This run uses the IHP SG13G2 PDK with a modified .lib file. The gates' delay, capacitance and power values were changed, so the results differ from those of the original IHP SG13G2. The other PDK files (.lef, .gds, wire RC) are unchanged.

## src/rtl/instruction_queue_if.sv

```systemverilog
// Fetch-side bundle of the instruction queue: memory read channel, flush redirect and
// the head/occupancy view presented to decode. master = queue, slave = its environment.
interface instruction_queue_if #(
  parameter int width = 32,
  parameter int size  = 8
);
  localparam int cw = $clog2(size) + 1;

  logic             instr_mem_read;
  logic [width-1:0] instr_mem_address;
  logic             instr_mem_resp;
  logic [width-1:0] instr_mem_rdata;
  logic             instr_q_dequeue;
  logic             flush;
  logic [width-1:0] flush_pc;
  logic             instr_q_empty;
  logic             instr_q_full;
  logic [width-1:0] head_pc;
  logic [width-1:0] head_instr;
  logic [cw-1:0]    count;

  modport master (
    output instr_mem_read, instr_mem_address,
    output instr_q_empty, instr_q_full, head_pc, head_instr, count,
    input  instr_mem_resp, instr_mem_rdata, instr_q_dequeue, flush, flush_pc
  );

  modport slave (
    input  instr_mem_read, instr_mem_address,
    input  instr_q_empty, instr_q_full, head_pc, head_instr, count,
    output instr_mem_resp, instr_mem_rdata, instr_q_dequeue, flush, flush_pc
  );
endinterface

```

## src/rtl/instruction_queue.sv

```systemverilog
// Instruction queue: sequential fetch into a circular {pc, instr} FIFO ahead of the ROB.
// Define IQ_BYPASS_EN for zero-latency fall-through of a response into an empty queue.
module instruction_queue #(
  parameter int               width    = 32,
  parameter int               size     = 8,
  parameter logic [width-1:0] start_pc = 32'h0000_0060
) (
  input logic               clk,
  input logic               rst,
  instruction_queue_if.master q
);
  localparam int aw = $clog2(size);
  localparam int cw = aw + 1;
  localparam logic [cw-1:0] full_count = cw'(size);

  typedef enum logic [1:0] {FETCH, HOLD, DISCARD} state_t;

  typedef struct packed {
    logic [width-1:0] pc;
    logic [width-1:0] instr;
  } entry_t;

  state_t           state, state_next;
  entry_t           entries [size];
  logic [aw-1:0]    rd, wr;
  logic [cw-1:0]    cnt, cnt_next;
  logic [width-1:0] fetch_pc;
  logic             accept, bypass_hit, write_en, deq_en;

  // A response is only meaningful for a live (non-stale) request that is not being flushed.
  assign accept = (state == FETCH) && q.instr_mem_resp && !q.flush;

`ifdef IQ_BYPASS_EN
  assign bypass_hit = accept && (cnt == '0);
`else
  assign bypass_hit = 1'b0;
`endif

  // A fall-through word popped in its arrival cycle never touches storage.
  assign write_en = accept && !(bypass_hit && q.instr_q_dequeue);
  assign deq_en   = q.instr_q_dequeue && (cnt != '0) && !q.flush;

  // NOTE: every variable assigned in always_comb gets a default first, so no latch is inferred.
  always_comb begin
    cnt_next = cnt;
    if (write_en && !deq_en)      cnt_next = cnt + cw'(1);
    else if (!write_en && deq_en) cnt_next = cnt - cw'(1);
  end

  // NOTE: sequential state uses non-blocking assignments so all flops update from pre-edge values.
  always_ff @(posedge clk or negedge rst) begin
    if (!rst) state <= FETCH;
    else      state <= state_next;
  end

  always_comb begin
    state_next = state;
    if (q.flush) begin
      state_next = (q.instr_mem_read && !q.instr_mem_resp) ? DISCARD : FETCH;
    end else begin
      unique case (state)
        FETCH:   if (q.instr_mem_resp) state_next = (cnt_next == full_count) ? HOLD : FETCH;
        HOLD:    if (cnt_next != full_count) state_next = FETCH;
        DISCARD: if (q.instr_mem_resp) state_next = FETCH;
        default: state_next = FETCH;
      endcase
    end
  end

  always_comb begin
    q.instr_mem_read    = (state != HOLD);
    q.instr_mem_address = fetch_pc;
    q.count             = cnt;
    q.instr_q_full      = (cnt == full_count);
    if (bypass_hit) begin
      q.head_pc       = fetch_pc;
      q.head_instr    = q.instr_mem_rdata;
      q.instr_q_empty = 1'b0;
    end else begin
      q.head_pc       = entries[rd].pc;
      q.head_instr    = entries[rd].instr;
      q.instr_q_empty = (cnt == '0);
    end
  end

  // NOTE: entries are cleared by reset because the empty queue must still present a zero head.
  always_ff @(posedge clk or negedge rst) begin
    if (!rst) begin
      fetch_pc <= start_pc;
      rd       <= '0;
      wr       <= '0;
      cnt      <= '0;
      for (int i = 0; i < size; i++) entries[i] <= '0;
    end else if (q.flush) begin
      fetch_pc <= q.flush_pc;
      rd       <= '0;
      wr       <= '0;
      cnt      <= '0;
    end else begin
      if (write_en) begin
        entries[wr] <= '{pc: fetch_pc, instr: q.instr_mem_rdata};
        wr          <= wr + aw'(1);
      end
      if (accept) fetch_pc <= fetch_pc + width'(4);
      if (deq_en) rd <= rd + aw'(1);
      cnt <= cnt_next;
    end
  end
endmodule

```

## src/flat_wrapper.sv

```systemverilog
// flat-port wrapper written by rule: the top's interface ports become plain ports
module instruction_queue_flat 
#(
  parameter int               width    = 32,
  parameter int               size     = 8,
  parameter logic [width-1:0] start_pc = 32'h0000_0060
)
  (clk, rst, q_instr_mem_read, q_instr_mem_address, q_instr_q_empty, q_instr_q_full, q_head_pc, q_head_instr, q_count, q_instr_mem_resp, q_instr_mem_rdata, q_instr_q_dequeue, q_flush, q_flush_pc);
  instruction_queue_if #(.width(width), .size(size)) q_i ();
  input logic clk;
  input logic rst;
  output wire logic [$bits(q_i.instr_mem_read)-1:0] q_instr_mem_read;
  output wire logic [$bits(q_i.instr_mem_address)-1:0] q_instr_mem_address;
  output wire logic [$bits(q_i.instr_q_empty)-1:0] q_instr_q_empty;
  output wire logic [$bits(q_i.instr_q_full)-1:0] q_instr_q_full;
  output wire logic [$bits(q_i.head_pc)-1:0] q_head_pc;
  output wire logic [$bits(q_i.head_instr)-1:0] q_head_instr;
  output wire logic [$bits(q_i.count)-1:0] q_count;
  input wire logic [$bits(q_i.instr_mem_resp)-1:0] q_instr_mem_resp;
  input wire logic [$bits(q_i.instr_mem_rdata)-1:0] q_instr_mem_rdata;
  input wire logic [$bits(q_i.instr_q_dequeue)-1:0] q_instr_q_dequeue;
  input wire logic [$bits(q_i.flush)-1:0] q_flush;
  input wire logic [$bits(q_i.flush_pc)-1:0] q_flush_pc;
  assign q_instr_mem_read = q_i.instr_mem_read;
  assign q_instr_mem_address = q_i.instr_mem_address;
  assign q_instr_q_empty = q_i.instr_q_empty;
  assign q_instr_q_full = q_i.instr_q_full;
  assign q_head_pc = q_i.head_pc;
  assign q_head_instr = q_i.head_instr;
  assign q_count = q_i.count;
  assign q_i.instr_mem_resp = q_instr_mem_resp;
  assign q_i.instr_mem_rdata = q_instr_mem_rdata;
  assign q_i.instr_q_dequeue = q_instr_q_dequeue;
  assign q_i.flush = q_flush;
  assign q_i.flush_pc = q_flush_pc;
  instruction_queue #(.width(width), .size(size), .start_pc(start_pc)) u_core (.clk(clk), .rst(rst), .q(q_i));
endmodule
```

## config.mk

```make
export PLATFORM = ihp-sg13g2
export DESIGN_NAME = instruction_queue_flat
export DESIGN_NICKNAME = d
export VERILOG_FILES = /design/src/rtl/instruction_queue_if.sv /design/src/rtl/instruction_queue.sv /design/src/flat_wrapper.sv
export SDC_FILE = /design/constraint.sdc
export NUM_CORES = 1
export LEC_CHECK = 0
export ABC_AREA = 1
export BUFFER_PORTS_ARGS = -buffer_cell sg13g2_buf_2
export CAP_MARGIN = 30
export CORE_ASPECT_RATIO = 0.6
export CORE_MARGIN = 22
export CORE_UTILIZATION = 60
export CTS_CLUSTER_DIAMETER = 100
export DETAILED_ROUTE_END_ITERATION = 16
export LIB_FILES = /design/modified/sg13g2_stdcell_typ_1p20V_25C.lib
export PLACE_DENSITY = 0.82
export SYNTH_ARGS = -nofsm -noshare
export SYNTH_HDL_FRONTEND = slang
export SYNTH_SLANG_ARGS = --single-unit
```

## constraint.sdc

```tcl
create_clock -name clk -period 2.4 [get_ports clk]
set_input_delay 0.12 -clock clk [delete_from_list [all_inputs] [get_ports clk]]
set_output_delay 0.12 -clock clk [all_outputs]
set_load 0.1 [all_outputs]
```

## ihp-sg13g2_excerpts/config.mk

```make
# From ihp-sg13g2/config.mk (excerpt)
# A value set with ?= is a default, which the design's own settings replace.
export DONT_USE_CELLS += \
sg13g2_lgcp_1 \
sg13g2_sighold \
sg13g2_slgcp_1 \
sg13g2_dfrbp_2
export IO_PLACER_V ?= Metal2
export IO_PLACER_H ?= Metal3
export CORE_MARGIN ?= 17.5
export PLACE_DENSITY ?= 0.65
export MIN_ROUTING_LAYER    ?= Metal2
export MAX_ROUTING_LAYER    ?= Metal5
```

## ihp-sg13g2_excerpts/tech.lef

```lef
# From ihp-sg13g2/lef/sg13g2_tech.lef (excerpt)
LAYER Metal1
  TYPE ROUTING ;
  DIRECTION HORIZONTAL ;
  PITCH 0.42 ;
  WIDTH 0.16 ;
END Metal1
LAYER Metal2
  TYPE ROUTING ;
  DIRECTION VERTICAL ;
  PITCH 0.48 ;
  WIDTH 0.20 ;
END Metal2
LAYER Metal3
  TYPE ROUTING ;
  DIRECTION HORIZONTAL ;
  PITCH 0.42 ;
  WIDTH 0.20 ;
END Metal3
LAYER Metal4
  TYPE ROUTING ;
  DIRECTION VERTICAL ;
  PITCH 0.48 ;
  WIDTH 0.20 ;
END Metal4
LAYER Metal5
  TYPE ROUTING ;
  DIRECTION HORIZONTAL ;
  PITCH 0.42 ;
  WIDTH 0.20 ;
END Metal5
# From ihp-sg13g2/lef/sg13g2_stdcell.lef (excerpt)
SITE CoreSite
  CLASS CORE ;
  SIZE 0.48 BY 3.78 ;
END CoreSite
```

## ihp-sg13g2_excerpts/setRC.tcl

```tcl
# From ihp-sg13g2/setRC.tcl (excerpt)
# Resistance in kohm and capacitance in pF, per um of wire. Final timing uses extracted values instead.
set_layer_rc -layer Metal2 -resistance 2.53519E-03 -capacitance 1.69121E-04
set_layer_rc -layer Metal3 -resistance 1.54329E-03 -capacitance 1.82832E-04
set_layer_rc -layer Metal4 -resistance 6.31424E-04 -capacitance 1.66454E-04
set_layer_rc -layer Metal5 -resistance 6.84051E-04 -capacitance 8.57431E-05
set_wire_rc -signal -resistance 2.07259E-03 -capacitance 1.73072E-04
set_wire_rc -clock -resistance 2.48603E-03 -capacitance 1.44812E-04
```

## ihp-sg13g2_excerpts/modified/cells.lib

```liberty
/* modified .lib (not the original values) */
/* Excerpt of the modified library that the flow read. Cells: for some kinds of gate, the type with
   the most total area after synthesis. Some cells of the worst setup path after layout are
   included. Some of that path's arcs have their delay table, with only the index points near the
   path's slews and loads. Further tables are examples, with their first few index points only.
   Other cells, attributes and tables are omitted. */
/* /design/modified/sg13g2_stdcell_typ_1p20V_25C.lib (modified) */
library (sg13g2_stdcell_typ_1p20V_25C) {
  delay_model : table_lookup;
  capacitive_load_unit (1,pf);
  leakage_power_unit : "1pW";
  time_unit : "1ns";
  voltage_unit : "1V";
  input_threshold_pct_fall : 50;
  input_threshold_pct_rise : 50;
  nom_voltage : 1.2;
  output_threshold_pct_fall : 50;
  output_threshold_pct_rise : 50;
  slew_lower_threshold_pct_fall : 20;
  slew_lower_threshold_pct_rise : 20;
  slew_upper_threshold_pct_fall : 80;
  slew_upper_threshold_pct_rise : 80;
  power_lut_template (POWER_7x7ds1) {
    variable_1 : input_transition_time;
    variable_2 : total_output_net_capacitance;
  }
  lu_table_template (TIMING_DELAY_7x7ds1) {
    variable_1 : input_net_transition;
    variable_2 : total_output_net_capacitance;
  }
  power_lut_template (passive_POWER_7x1ds1) {
    variable_1 : input_transition_time;
  }
  cell (sg13g2_a21oi_1) {
    area : 9.072;
    cell_leakage_power : 190.032;
    pin (Y) {
      direction : "output";
      function : "!((A1*A2)+B1)";
      timing () {
        related_pin : "A1";
        timing_sense : negative_unate;
        timing_type : combinational;
        cell_rise (TIMING_DELAY_7x7ds1) {
          index_1 ("0.0186, 0.0966, 0.174");
          index_2 ("0.001, 0.0234, 0.039");
          values ( \
            "0.0562922, 0.214444, 0.322483", \
            "0.0871774, 0.253394, 0.361943", \
            "0.104084, 0.286142, 0.396072" \
          );
        }
      }
    }
    pin (A1) {
      direction : "input";
      capacitance : 0.0029235;
      rise_capacitance : 0.00289634;
      fall_capacitance : 0.00295066;
    }
    pin (A2) {
      direction : "input";
      capacitance : 0.00295801;
      rise_capacitance : 0.00300295;
      fall_capacitance : 0.00291307;
    }
    pin (B1) {
      direction : "input";
      capacitance : 0.00279194;
      rise_capacitance : 0.00286034;
      fall_capacitance : 0.00272356;
    }
  }
  cell (sg13g2_buf_1) {
    area : 7.2576;
    cell_leakage_power : 228.356;
    pin (X) {
      direction : "output";
      function : "A";
    }
    pin (A) {
      direction : "input";
      capacitance : 0.00230866;
      rise_capacitance : 0.00233858;
      fall_capacitance : 0.00227873;
    }
  }
  cell (sg13g2_buf_4) {
    area : 14.5152;
    pin (X) {
      direction : "output";
      function : "A";
      timing () {
        related_pin : "A";
        timing_sense : positive_unate;
        timing_type : combinational;
        cell_fall (TIMING_DELAY_7x7ds1) {
          index_1 ("0.0186, 0.0966");
          index_2 ("0.001, 0.0936, 0.156");
          values ( \
            "0.0718113, 0.145643, 0.186368", \
            "0.114822, 0.189813, 0.230719" \
          );
        }
      }
    }
    pin (A) {
      direction : "input";
      capacitance : 0.00377619;
      rise_capacitance : 0.00393638;
      fall_capacitance : 0.00361601;
    }
  }
  cell (sg13g2_dfrbpq_1) {
    area : 48.9888;
    cell_leakage_power : 811.72;
    pin (Q) {
      direction : "output";
      function : "IQ";
      timing () {
        related_pin : "CLK";
        timing_sense : non_unate;
        timing_type : rising_edge;
        cell_rise (TIMING_DELAY_7x7ds1) {
          index_1 ("0.0186, 0.0966, 0.174");
          index_2 ("0.0234, 0.039");
          values ( \
            "0.15952, 0.190708", \
            "0.186985, 0.218256", \
            "0.20538, 0.236643" \
          );
        }
      }
    }
    pin (CLK) {
      direction : "input";
      capacitance : 0.00271429;
      rise_capacitance : 0.00290996;
      fall_capacitance : 0.002486;
      internal_power () {
        rise_power (passive_POWER_7x1ds1) {
          index_1 ("0.0186, 0.0966");
          values ( \
            "0.0114887, 0.0110869" \
          );
        }
      }
    }
    pin (D) {
      direction : "input";
      capacitance : 0.00139123;
      rise_capacitance : 0.00138134;
      fall_capacitance : 0.00140113;
    }
    pin (RESET_B) {
      direction : "input";
      capacitance : 0.00498493;
      rise_capacitance : 0.00499466;
      fall_capacitance : 0.00497681;
    }
    ff (IQ,IQN) {
      clear : "RESET_B'";
      clocked_on : "CLK";
      next_state : "D";
    }
  }
  cell (sg13g2_inv_1) {
    area : 5.4432;
    cell_leakage_power : 72.4537;
    pin (Y) {
      direction : "output";
      function : "!(A)";
      timing () {
        related_pin : "A";
        timing_sense : negative_unate;
        timing_type : combinational;
        cell_rise (TIMING_DELAY_7x7ds1) {
          index_1 ("0.0186, 0.0966");
          index_2 ("0.001, 0.0234, 0.039");
          values ( \
            "0.0146009, 0.0602768, 0.0909773", \
            "0.0282817, 0.0904391, 0.122363" \
          );
        }
      }
    }
    pin (A) {
      direction : "input";
      capacitance : 0.00232263;
      rise_capacitance : 0.00236455;
      fall_capacitance : 0.00228073;
    }
  }
  cell (sg13g2_mux2_1) {
    area : 18.144;
    cell_leakage_power : 433.557;
    pin (X) {
      direction : "output";
      function : "(!S*A0)+(S*A1)";
      timing () {
        related_pin : "A0";
        timing_sense : positive_unate;
        timing_type : combinational;
        cell_rise (TIMING_DELAY_7x7ds1) {
          index_1 ("0.0186, 0.0966, 0.174");
          index_2 ("0.001, 0.0234, 0.039");
          values ( \
            "0.0590995, 0.111927, 0.145133", \
            "0.0856657, 0.138743, 0.172021", \
            "0.103744, 0.157489, 0.190874" \
          );
        }
      }
    }
    pin (A0) {
      direction : "input";
      capacitance : 0.00266933;
      rise_capacitance : 0.00271009;
      fall_capacitance : 0.00262856;
    }
    pin (A1) {
      direction : "input";
      capacitance : 0.00276923;
      rise_capacitance : 0.00280982;
      fall_capacitance : 0.00272863;
    }
    pin (S) {
      direction : "input";
      capacitance : 0.0048483;
      rise_capacitance : 0.00489273;
      fall_capacitance : 0.00480387;
    }
  }
  cell (sg13g2_nand2_1) {
    area : 7.2576;
    cell_leakage_power : 122.681;
    pin (Y) {
      direction : "output";
      function : "!(A*B)";
      internal_power () {
        related_pin : "B";
        rise_power (POWER_7x7ds1) {
          index_1 ("0.0186, 0.0966, 0.174");
          index_2 ("0.001, 0.0234, 0.039");
          values ( \
            "0.00172634, 0.00185691, 0.00183506", \
            "0.00159133, 0.00173643, 0.00174103", \
            "0.00169429, 0.00168186, 0.0017147" \
          );
        }
      }
    }
    pin (A) {
      direction : "input";
      capacitance : 0.00225103;
      rise_capacitance : 0.00228356;
      fall_capacitance : 0.00221849;
    }
    pin (B) {
      direction : "input";
      capacitance : 0.00232293;
      rise_capacitance : 0.0024149;
      fall_capacitance : 0.00223096;
    }
  }
  cell (sg13g2_nand4_1) {
    area : 10.8864;
    pin (Y) {
      direction : "output";
      function : "!(A*B*C*D)";
      timing () {
        related_pin : "A";
        timing_sense : negative_unate;
        timing_type : combinational;
        cell_fall (TIMING_DELAY_7x7ds1) {
          index_1 ("0.0186, 0.0966, 0.174");
          index_2 ("0.001, 0.0234");
          values ( \
            "0.0479994, 0.198416", \
            "0.0699584, 0.226381", \
            "0.0854305, 0.254306" \
          );
        }
      }
    }
    pin (A) {
      direction : "input";
      capacitance : 0.0022394;
      rise_capacitance : 0.00226393;
      fall_capacitance : 0.00221487;
    }
    pin (B) {
      direction : "input";
      capacitance : 0.00234807;
      rise_capacitance : 0.00242344;
      fall_capacitance : 0.00227268;
    }
    pin (C) {
      direction : "input";
      capacitance : 0.00236267;
      rise_capacitance : 0.00244797;
      fall_capacitance : 0.00227738;
    }
    pin (D) {
      direction : "input";
      capacitance : 0.00233949;
      rise_capacitance : 0.00243459;
      fall_capacitance : 0.00224439;
    }
  }
  cell (sg13g2_nor2_1) {
    area : 7.2576;
    cell_leakage_power : 151.75;
    pin (Y) {
      direction : "output";
      function : "!(A+B)";
    }
    pin (A) {
      direction : "input";
      capacitance : 0.00310149;
      rise_capacitance : 0.00307242;
      fall_capacitance : 0.00313056;
    }
    pin (B) {
      direction : "input";
      capacitance : 0.00297744;
      rise_capacitance : 0.00305263;
      fall_capacitance : 0.00290225;
    }
  }
  cell (sg13g2_nor3_2) {
    area : 16.3296;
    pin (Y) {
      direction : "output";
      function : "!(A+B+C)";
      timing () {
        related_pin : "C";
        timing_sense : negative_unate;
        timing_type : combinational;
        cell_rise (TIMING_DELAY_7x7ds1) {
          index_1 ("0.0186, 0.0966, 0.174, 0.3294, 0.6408");
          index_2 ("0.001, 0.0468, 0.078");
          values ( \
            "0.0361124, 0.19775, 0.304792", \
            "0.0542314, 0.220614, 0.328215", \
            "0.0653571, 0.244489, 0.352046", \
            "0.0806426, 0.29079, 0.40161", \
            "0.102732, 0.366528, 0.492705" \
          );
        }
      }
    }
    pin (A) {
      direction : "input";
      capacitance : 0.00587488;
      rise_capacitance : 0.00580779;
      fall_capacitance : 0.00594198;
    }
    pin (B) {
      direction : "input";
      capacitance : 0.00586684;
      rise_capacitance : 0.00586515;
      fall_capacitance : 0.00586851;
    }
    pin (C) {
      direction : "input";
      capacitance : 0.00568329;
      rise_capacitance : 0.00585801;
      fall_capacitance : 0.00550855;
    }
  }
  cell (sg13g2_o21ai_1) {
    area : 9.072;
    cell_leakage_power : 295.071;
    pin (Y) {
      direction : "output";
      function : "!((A1+A2)*B1)";
      timing () {
        related_pin : "A1";
        timing_sense : negative_unate;
        timing_type : combinational;
        cell_rise (TIMING_DELAY_7x7ds1) {
          index_1 ("0.0186, 0.0966, 0.174");
          index_2 ("0.001, 0.0234");
          values ( \
            "0.0828835, 0.277297", \
            "0.118232, 0.31748", \
            "0.141216, 0.351869" \
          );
        }
      }
      internal_power () {
        related_pin : "B1";
        rise_power (POWER_7x7ds1) {
          index_1 ("0.0186, 0.0966");
          index_2 ("0.001, 0.0234");
          values ( \
            "0.00172614, 0.00224959", \
            "0.00156982, 0.00200902" \
          );
        }
      }
    }
    pin (A1) {
      direction : "input";
      capacitance : 0.00330412;
      rise_capacitance : 0.0033949;
      fall_capacitance : 0.00321334;
    }
    pin (A2) {
      direction : "input";
      capacitance : 0.00327379;
      rise_capacitance : 0.00345699;
      fall_capacitance : 0.00309059;
    }
    pin (B1) {
      direction : "input";
      capacitance : 0.00314544;
      rise_capacitance : 0.00323363;
      fall_capacitance : 0.00305725;
    }
  }
  cell (sg13g2_or3_1) {
    area : 12.7008;
    cell_leakage_power : 141.431;
    pin (X) {
      direction : "output";
      function : "(A+B+C)";
      timing () {
        related_pin : "A";
        timing_sense : positive_unate;
        timing_type : combinational;
        cell_rise (TIMING_DELAY_7x7ds1) {
          index_1 ("0.0186, 0.0966");
          index_2 ("0.001, 0.0234, 0.039");
          values ( \
            "0.0471262, 0.0965038, 0.128412", \
            "0.0769727, 0.126638, 0.158517" \
          );
        }
      }
    }
    pin (A) {
      direction : "input";
      capacitance : 0.00230886;
      rise_capacitance : 0.00231828;
      fall_capacitance : 0.00229946;
    }
    pin (B) {
      direction : "input";
      capacitance : 0.00224959;
      rise_capacitance : 0.0022823;
      fall_capacitance : 0.00221688;
    }
    pin (C) {
      direction : "input";
      capacitance : 0.00213874;
      rise_capacitance : 0.00222446;
      fall_capacitance : 0.00205303;
    }
  }
  cell (sg13g2_xnor2_1) {
    area : 14.5152;
    cell_leakage_power : 385.639;
    pin (Y) {
      direction : "output";
      function : "!(A^B)";
      timing () {
        related_pin : "A";
        timing_sense : non_unate;
        timing_type : combinational;
        cell_rise (TIMING_DELAY_7x7ds1) {
          index_1 ("0.0186, 0.0966, 0.174");
          index_2 ("0.001, 0.0234, 0.039");
          values ( \
            "0.0446048, 0.15286, 0.226605", \
            "0.067189, 0.179238, 0.253281", \
            "0.0812187, 0.202021, 0.276703" \
          );
        }
      }
    }
    pin (A) {
      direction : "input";
      capacitance : 0.00573423;
      rise_capacitance : 0.00576808;
      fall_capacitance : 0.00570037;
    }
    pin (B) {
      direction : "input";
      capacitance : 0.00519008;
      rise_capacitance : 0.0052118;
      fall_capacitance : 0.00516835;
    }
  }
}
```

Results with the modified .lib:
[After elaboration in Yosys (flattened, before gate mapping)]
Index checks and enable logic that the tools add are counted.
Word-level totals
  bits of input ports: 69
  register bits after elaboration: 556
  output and inout port bits: 103
  logic and storage cells: 82
Operators by class
  reduce and logical (&&, ||, !) cells: 19
  add/subtract/negate cells: 5
  muxes and demuxes: 22
  magnitude comparators: 3
  equal/unequal tests: 9
  bitwise gates (word level): 3
Operators by type and width (count)
  bitwise mux 512 bit: 1
  binary-select mux 64 bit (select 3 bit): 1
  demux 64 bit (select 3 bit): 1
  two-way mux 64 bit: 3
  two-way mux 32 bit: 2
  adder 32 x 3 -> 32 bit (second input constant): 1
  two-way mux 3 bit: 4
  two-way mux 4 bit: 3
  two-way mux 2 bit: 5
  == test 4 bit (second input constant): 2
  >= comparator 4 bit (second input constant): 2
  logical AND 1 bit: 8
  NOT 3 -> 4 bit: 2
  adder 3 x 1 -> 3 bit (second input constant): 2
  inequality test 3 bit (second input constant): 2
  case mux 2 bit (3 select lines): 1
  adder 4 x 1 -> 4 bit (second input constant): 1
  logical NOT 1 bit: 4
  logical NOT 4 bit: 1
  less-than comparator 4 x 1 -> 1 bit (second input constant): 1
  inequality test 4 bit (second input constant): 1
  nonzero test 2 bit: 2
  nonzero test 4 bit: 1
  subtractor 4 x 1 -> 4 bit (second input constant): 1
  9 further kinds: 9

[Depth between registers and ports, before layout]
  depth in word-level cells: 12
  mapped depth: 20
  gate-level depth less buffers: 15

[Worst setup path after synthesis]
OpenSTA, ideal clock, no wires.
  path type: reg2reg
  start point: reg u_core.fetch_pc[4], in the netlist u_core.q.instr_mem_address[4]
  end point: reg u_core.fetch_pc[31], in the netlist u_core.q.instr_mem_address[31]
  arrival time: 2.038 ns
  clock period less this slack: 2.120 ns
  cell stages (with the launch flop): 21
  library setup time: 0.083 ns
  buffers on the path: 6
  data required time: 2.317 ns
  path slack: 0.280 ns
  path through: dfrbpq_1 buf_8 nand3_1 buf_4 nor3_2 nand4_1 buf_4 nor3_2 nand4_1 buf_4 nor3_2 nand4_1 buf_4 nor3_2 nand4_1 buf_4 nor3_2 nand3_1 nand2_1 nand3_1 nand2_2
Between the ends
  longest elaborated chain between the ends: 3
RTL lines
  from (decl): RTL line instruction_queue.sv:27  | logic [width-1:0] fetch_pc;
  from (signal assigned): RTL line instruction_queue.sv:89  | fetch_pc <= start_pc;
  from (signal assigned): RTL line instruction_queue.sv:95  | fetch_pc <= q.flush_pc;
  from (signal assigned): RTL line instruction_queue.sv:104  | if (accept) fetch_pc <= fetch_pc + width'(4);
  adder 32 x 3 -> 32 bit: RTL line instruction_queue.sv:104
  two-way mux 32 bit: RTL line instruction_queue.sv:104
  two-way mux 32 bit: RTL line instruction_queue.sv:94  | end else if (q.flush) begin
No other way between the ends. The select of a mux whose other input is x is not followed.
A chain may end at the register's enable or synchronous reset.

[Worst setup path after layout]
  start point: reg u_core.fetch_pc[3], in the netlist u_core.q.instr_mem_address[3]
  end point: reg u_core.fetch_pc[31], in the netlist u_core.q.instr_mem_address[31]
Same word-level chain as after synthesis.

[Use of the excerpt's cells after synthesis]
Instances and area
  dfrbpq_1: count 556, area of all instances 27237.8 µm²
  o21ai_1: count 471, area of all instances 4272.9 µm²
  nand2_1: count 442, area of all instances 3207.9 µm²
  a21oi_1: count 307, area of all instances 2785.1 µm²
  buf_1: count 235, area of all instances 1705.5 µm²
  nor2_1: count 189, area of all instances 1371.7 µm²
  inv_1: count 181, area of all instances 985.2 µm²
  xnor2_1: count 9, area of all instances 130.6 µm²
  buf_4: count 7, area of all instances 101.6 µm²
  nor3_2: count 5, area of all instances 81.6 µm²
  or3_1: count 6, area of all instances 76.2 µm²
  nand4_1: count 6, area of all instances 65.3 µm²
  mux2_1: count 1, area of all instances 18.1 µm²
  types not in the excerpt (12): count 649, area of all instances 6246.8 µm²
  total: count 3064, area of all instances 48286.4 µm²

[Cell delays on the worst setup path of the routed design]
With extracted wires. A load is pins plus wire; the timer also models wire resistance, so a delay can differ from the table's value at that load.
Launch
  path type: reg2reg
  clock arrival at the launching flip-flop: 0.3794 ns
Arc by arc
  dfrbpq_1: arc CLK -> Q, transitions rise -> rise, wire delay to the input 0.0000 ns, input transition 0.0304 ns, fanout 6, load 0.0319 pF, cell delay 0.1805 ns
  nand3_1: arc B -> Y, transitions rise -> fall, wire delay to the input 0.0004 ns, input transition 0.0972 ns, fanout 3, load 0.0188 pF, cell delay 0.1623 ns
  nor3_2: arc A -> Y, transitions fall -> rise, wire delay to the input 0.0003 ns, input transition 0.1509 ns, fanout 5, load 0.0225 pF, cell delay 0.1597 ns
  nand4_1: arc D -> Y, transitions rise -> fall, wire delay to the input 0.0002 ns, input transition 0.1374 ns, fanout 3, load 0.0199 pF, cell delay 0.2296 ns
  nor3_2: arc C -> Y, transitions fall -> rise, wire delay to the input 0.0004 ns, input transition 0.2068 ns, fanout 4, load 0.0176 pF, cell delay 0.1357 ns
  nand4_1: arc B -> Y, transitions rise -> fall, wire delay to the input 0.0003 ns, input transition 0.1260 ns, fanout 4, load 0.0206 pF, cell delay 0.2259 ns
  nor3_2: arc C -> Y, transitions fall -> rise, wire delay to the input 0.0004 ns, input transition 0.2149 ns, fanout 4, load 0.0217 pF, cell delay 0.1538 ns
  nand4_1: arc D -> Y, transitions rise -> fall, wire delay to the input 0.0004 ns, input transition 0.1454 ns, fanout 2, load 0.0170 pF, cell delay 0.2114 ns
  nor3_2: arc A -> Y, transitions fall -> rise, wire delay to the input 0.0004 ns, input transition 0.1817 ns, fanout 3, load 0.0231 pF, cell delay 0.1670 ns
  nand4_1: arc D -> Y, transitions rise -> fall, wire delay to the input 0.0006 ns, input transition 0.1404 ns, fanout 1, load 0.0057 pF, cell delay 0.1321 ns
  buf_4: arc A -> X, transitions fall -> fall, wire delay to the input 0.0001 ns, input transition 0.0884 ns, fanout 4, load 0.0295 pF, cell delay 0.1330 ns
  nor3_2: arc C -> Y, transitions fall -> rise, wire delay to the input 0.0009 ns, input transition 0.0434 ns, fanout 6, load 0.0254 pF, cell delay 0.1286 ns
  nand4_1: arc A -> Y, transitions rise -> fall, wire delay to the input 0.0002 ns, input transition 0.1469 ns, fanout 1, load 0.0110 pF, cell delay 0.1538 ns
  nand3_1: arc B -> Y, transitions fall -> rise, wire delay to the input 0.0002 ns, input transition 0.1380 ns, fanout 1, load 0.0090 pF, cell delay 0.0818 ns
  nand2_2: arc A -> Y, transitions rise -> fall, wire delay to the input 0.0002 ns, input transition 0.0607 ns, fanout 1, load 0.0026 pF, cell delay 0.0361 ns
At the end point
  arrival time: 2.6759 ns
  data required time: 2.6964 ns
  path slack: 0.0204 ns

Results with the modified .lib:
==> results.md <==
- Outcome: complete, but fails checks
- Violated checks: max-fanout violations
- Placer congestion estimate: 0.496
- Total power divided by cell area: 470 nW/um2
- Number of CTS-inserted buffers: 87
- Syn nets: 3,133
- NumNets Final: 3,669
- Worst slew pin tran: 0.497 ns
- H-tree depth: 4
- TritonRoute pass-1 iters: 4
- Crit start category: flip-flop
- Vias in the first global route: 24,042
- CP endpoint kind: flip-flop
- # fillers: 3,106
- CP Depth: 14
- # rows: 57
- Max-fanout violation count: 1
- Die width: 410 um
- Yosys cell types: 25
- Post-route setup slack: 0.0204 ns
- Worst endpoint required time: 2.70 ns
- Metal2 Track Usage GR: 32.2%
- Post-Route WL: 111 mm
- Sw frac: 23.2%
- End of the critical path: u_core.q.instr_mem_address[31]
- Diode count: 0
- Max-slew violations: 0
- Crit path max-delay family: simple AND/OR/NAND/NOR gates
- Grt peak-use layer: Metal2
- Critical path buffers and inverters: 1
- Average wire per standard cell: 30.9 um
- DP Wirelength: 80.3 mm
- Critical-path top delay cell: nand4_1
- Switch Pwr: 6.41 mW
- Final Skew: 0.0100 ns
- TritonCTS Sinks: 556
- Tmin final: 2.38 ns
- Arrival time worst endpoint: 2.68 ns
- Port Buffers: 171
- Core ar.: 78,800 um2
- Worst-case register-to-register setup slack: 0.02 ns
- Synth top area cells: dfrbpq_1 (56%), o21ai_1 (8.8%), nand2_1 (6.6%)
- Multi-input logic area: 18,000 um2
- LEAKAGE: 3390 nW
- Final Hold Viols: 0
- # IOs: 172
- Worst IR drop on VDD: 0.0213 V
- Slew HR: 80.2%
- Syn Area/Cell: 15.8 um2
- Mapped Cells: 3,064
- Max Cap Viol: 0
- Sequential cell area: 27,200 um2
- Worst R2R End: u_core.q.instr_mem_address[31]
- Setup TNS: 0 ns
- Clock Root Buffer: buf_16
- Sequential share of power: 52.4%
- Critical path cell sequence: nand3_1 > nor3_2 > nand4_1 > nor3_2 > nand4_1 > nor3_2 > nand4_1 > nor3_2 > nand4_1 > buf_4 > nor3_2 > nand4_1 > nand3_1 > nand2_2
- Share of post-route cells with drive strength above 1: 9.25%
- Metal4 GRT Util: 0.793%
- Clock Path Buffers: 3
- DIE AREA: 108,000 um2
- Via total after detailed routing: 24,483
- Chip Height: 264 um
- Synth-to-layout area growth: 21.8%
- Tapcells: 0
- Dominant cell type by area after synthesis: dfrbpq_1
- Most frequent cells in the layout: dfrbpq_1 (556), o21ai_1 (471), nand2_1 (442)
- Final Setup Violations: 0
- Post-Syn Area: 48,300 um2
- Post-Place Worst Slack: 0.0848 ns
- Drt initial violations: 1,839
- Final period util: 99.1%
- PostCTS Resize Cnt: 0
- First-pass GRT wire length: 172 mm
- Warnings, synthesis: 1
- Seq/Total Area, Yosys: 56.4%
- Gr usage total: 13.1%
- Power share of the clock group: 29.2%
- Max Freq: 420 MHz
- Worst Setup SP: u_core.q.instr_mem_address[3]
- Remaining global-route overflow: 0
- Gate power share: 18.3%
- Final Total Pwr: 27.7 mW
- WS Path Type: flip-flop to flip-flop
- Reg clk slew, reported paths: 0.03 ns
- Clk Latency, worst-skew pair: 0.39 ns
- Most common cell after layout, fill and taps aside: dfrbpq_1
- Top-area cell type share of the netlist area: 56.4%
- R2R depth: 14
- Largest net degree at the start of global routing: 17
- FF+latch count, synth: 556
- CTS tree: done
- Max incr delay on CP: 0.23 ns
- Metal3 usage: 20.8%
- Via density per instance: 6.78
- Initial core utilization: 61.3%
- Reg2reg start: u_core.q.instr_mem_address[3]
- Crit Path Max Fanout: 6
- Cell internal pwr: 21.2 mW
- Final ANT Viol Nets: 0
- DRC Markers: 0
- Hold WC Path Type: input port to async pin
- Antenna violations before repair: 0
==> Yosys cell counts <==
master and count:
dfrbpq_1 556, o21ai_1 471, nand2_1 442, nand2b_1 314, a21oi_1 307, buf_1 235, nand3_1 200, nor2_1 189
inv_1 181, nand3b_1 59, a21o_1 24, buf_2 17, nor3_1 12, xnor2_1 9, buf_4 7, a22oi_1 6
nand4_1 6, nor2b_1 6, or3_1 6, nor3_2 5, inv_2 4, buf_8 3, nand2_2 3, mux2_1 1
xor2_1 1
==> flip-flops by register name, indices dropped and copies added, names as in the netlist <==
register,cells
u_core.q.count,4
u_core.rd,3
u_core.entries,512
u_core.state,2
u_core.q.instr_mem_address,32
u_core.wr,3
==> through the flow <==
stage	util, %	hold WS (ns)	area [um2]	cells
floorplan	-	0.190	48300	3064
global placement	67.6	0.214	53200	3434
detailed placement	67.6	0.218	53200	3434
CTS	74.5	0.0175	58700	3598
global route	74.6	0.0144	58800	3609
finish	74.6	0.0500	58800	3609
==> power by group through the flow <==
stage / sequential (mW) / clock (mW) / combinational, mW
floorplan: 14.7 / 0 / 2.72
global placement: 14.6 / 0 / 4.84
detailed placement: 14.6 / 0 / 4.94
CTS: 14.5 / 8.07 / 5.05
global route: 14.6 / 8.39 / 5.37
finish: 14.5 / 8.09 / 5.07
==> layout make-up <==
class	count	area share [%]
multi-input combinational	2061	30.6
sequential	556	46.3
clock inverter	1	0.0185
clock buffer	97	7.48
inverter	185	1.72
timing repair buffer	709	13.8
==> logic make-up after synthesis <==
group / count (synthesis) / synth area share [%]
compound gates: 808 / 15.4
xor+xnor: 10 / 0.301
buf+inv: 447 / 6.31
flops: 556 / 56.4
mux: 1 / 0.0376
simple gates: 1242 / 21.6
==> per-layer routing <==
layer / wire [um] / vias up
Metal3: 48600 / 1166
Metal5: 114 / -
Metal4: 6790 / 15
Metal1: - / 11615
Metal2: 55900 / 11687
==> worst register-to-register path, delay by kind of cell (launching register included) <==
family                 cells  stage delay, ns
AND/OR/NAND/NOR           13            1.98
flip-flops                 1            0.18
buffers and inverters      1            0.13
==> worst min-delay path by stage <==
stage | startpoint | endpoint | slack, ns | cells after the start
floorplan | rst | u_core.entries[0] | 0.19 | 0
global placement | u_core.entries[67] | u_core.entries[67] | 0.21 | 2
detailed placement | u_core.entries[498] | u_core.entries[498] | 0.22 | 2
CTS | rst | u_core.entries[199] | 0.02 | 1
global route | rst | u_core.entries[199] | 0.01 | 1
finish | rst | u_core.entries[199] | 0.05 | 1
==> repair_timing <==
action,4_1_cts,5_1_grt
hold endpoints to repair,204,0
setup buffers,0,11
endpoints found under the setup margin,0,7
hold buffers,66,0
No activity file was read; power rests on OpenSTA's default activity.
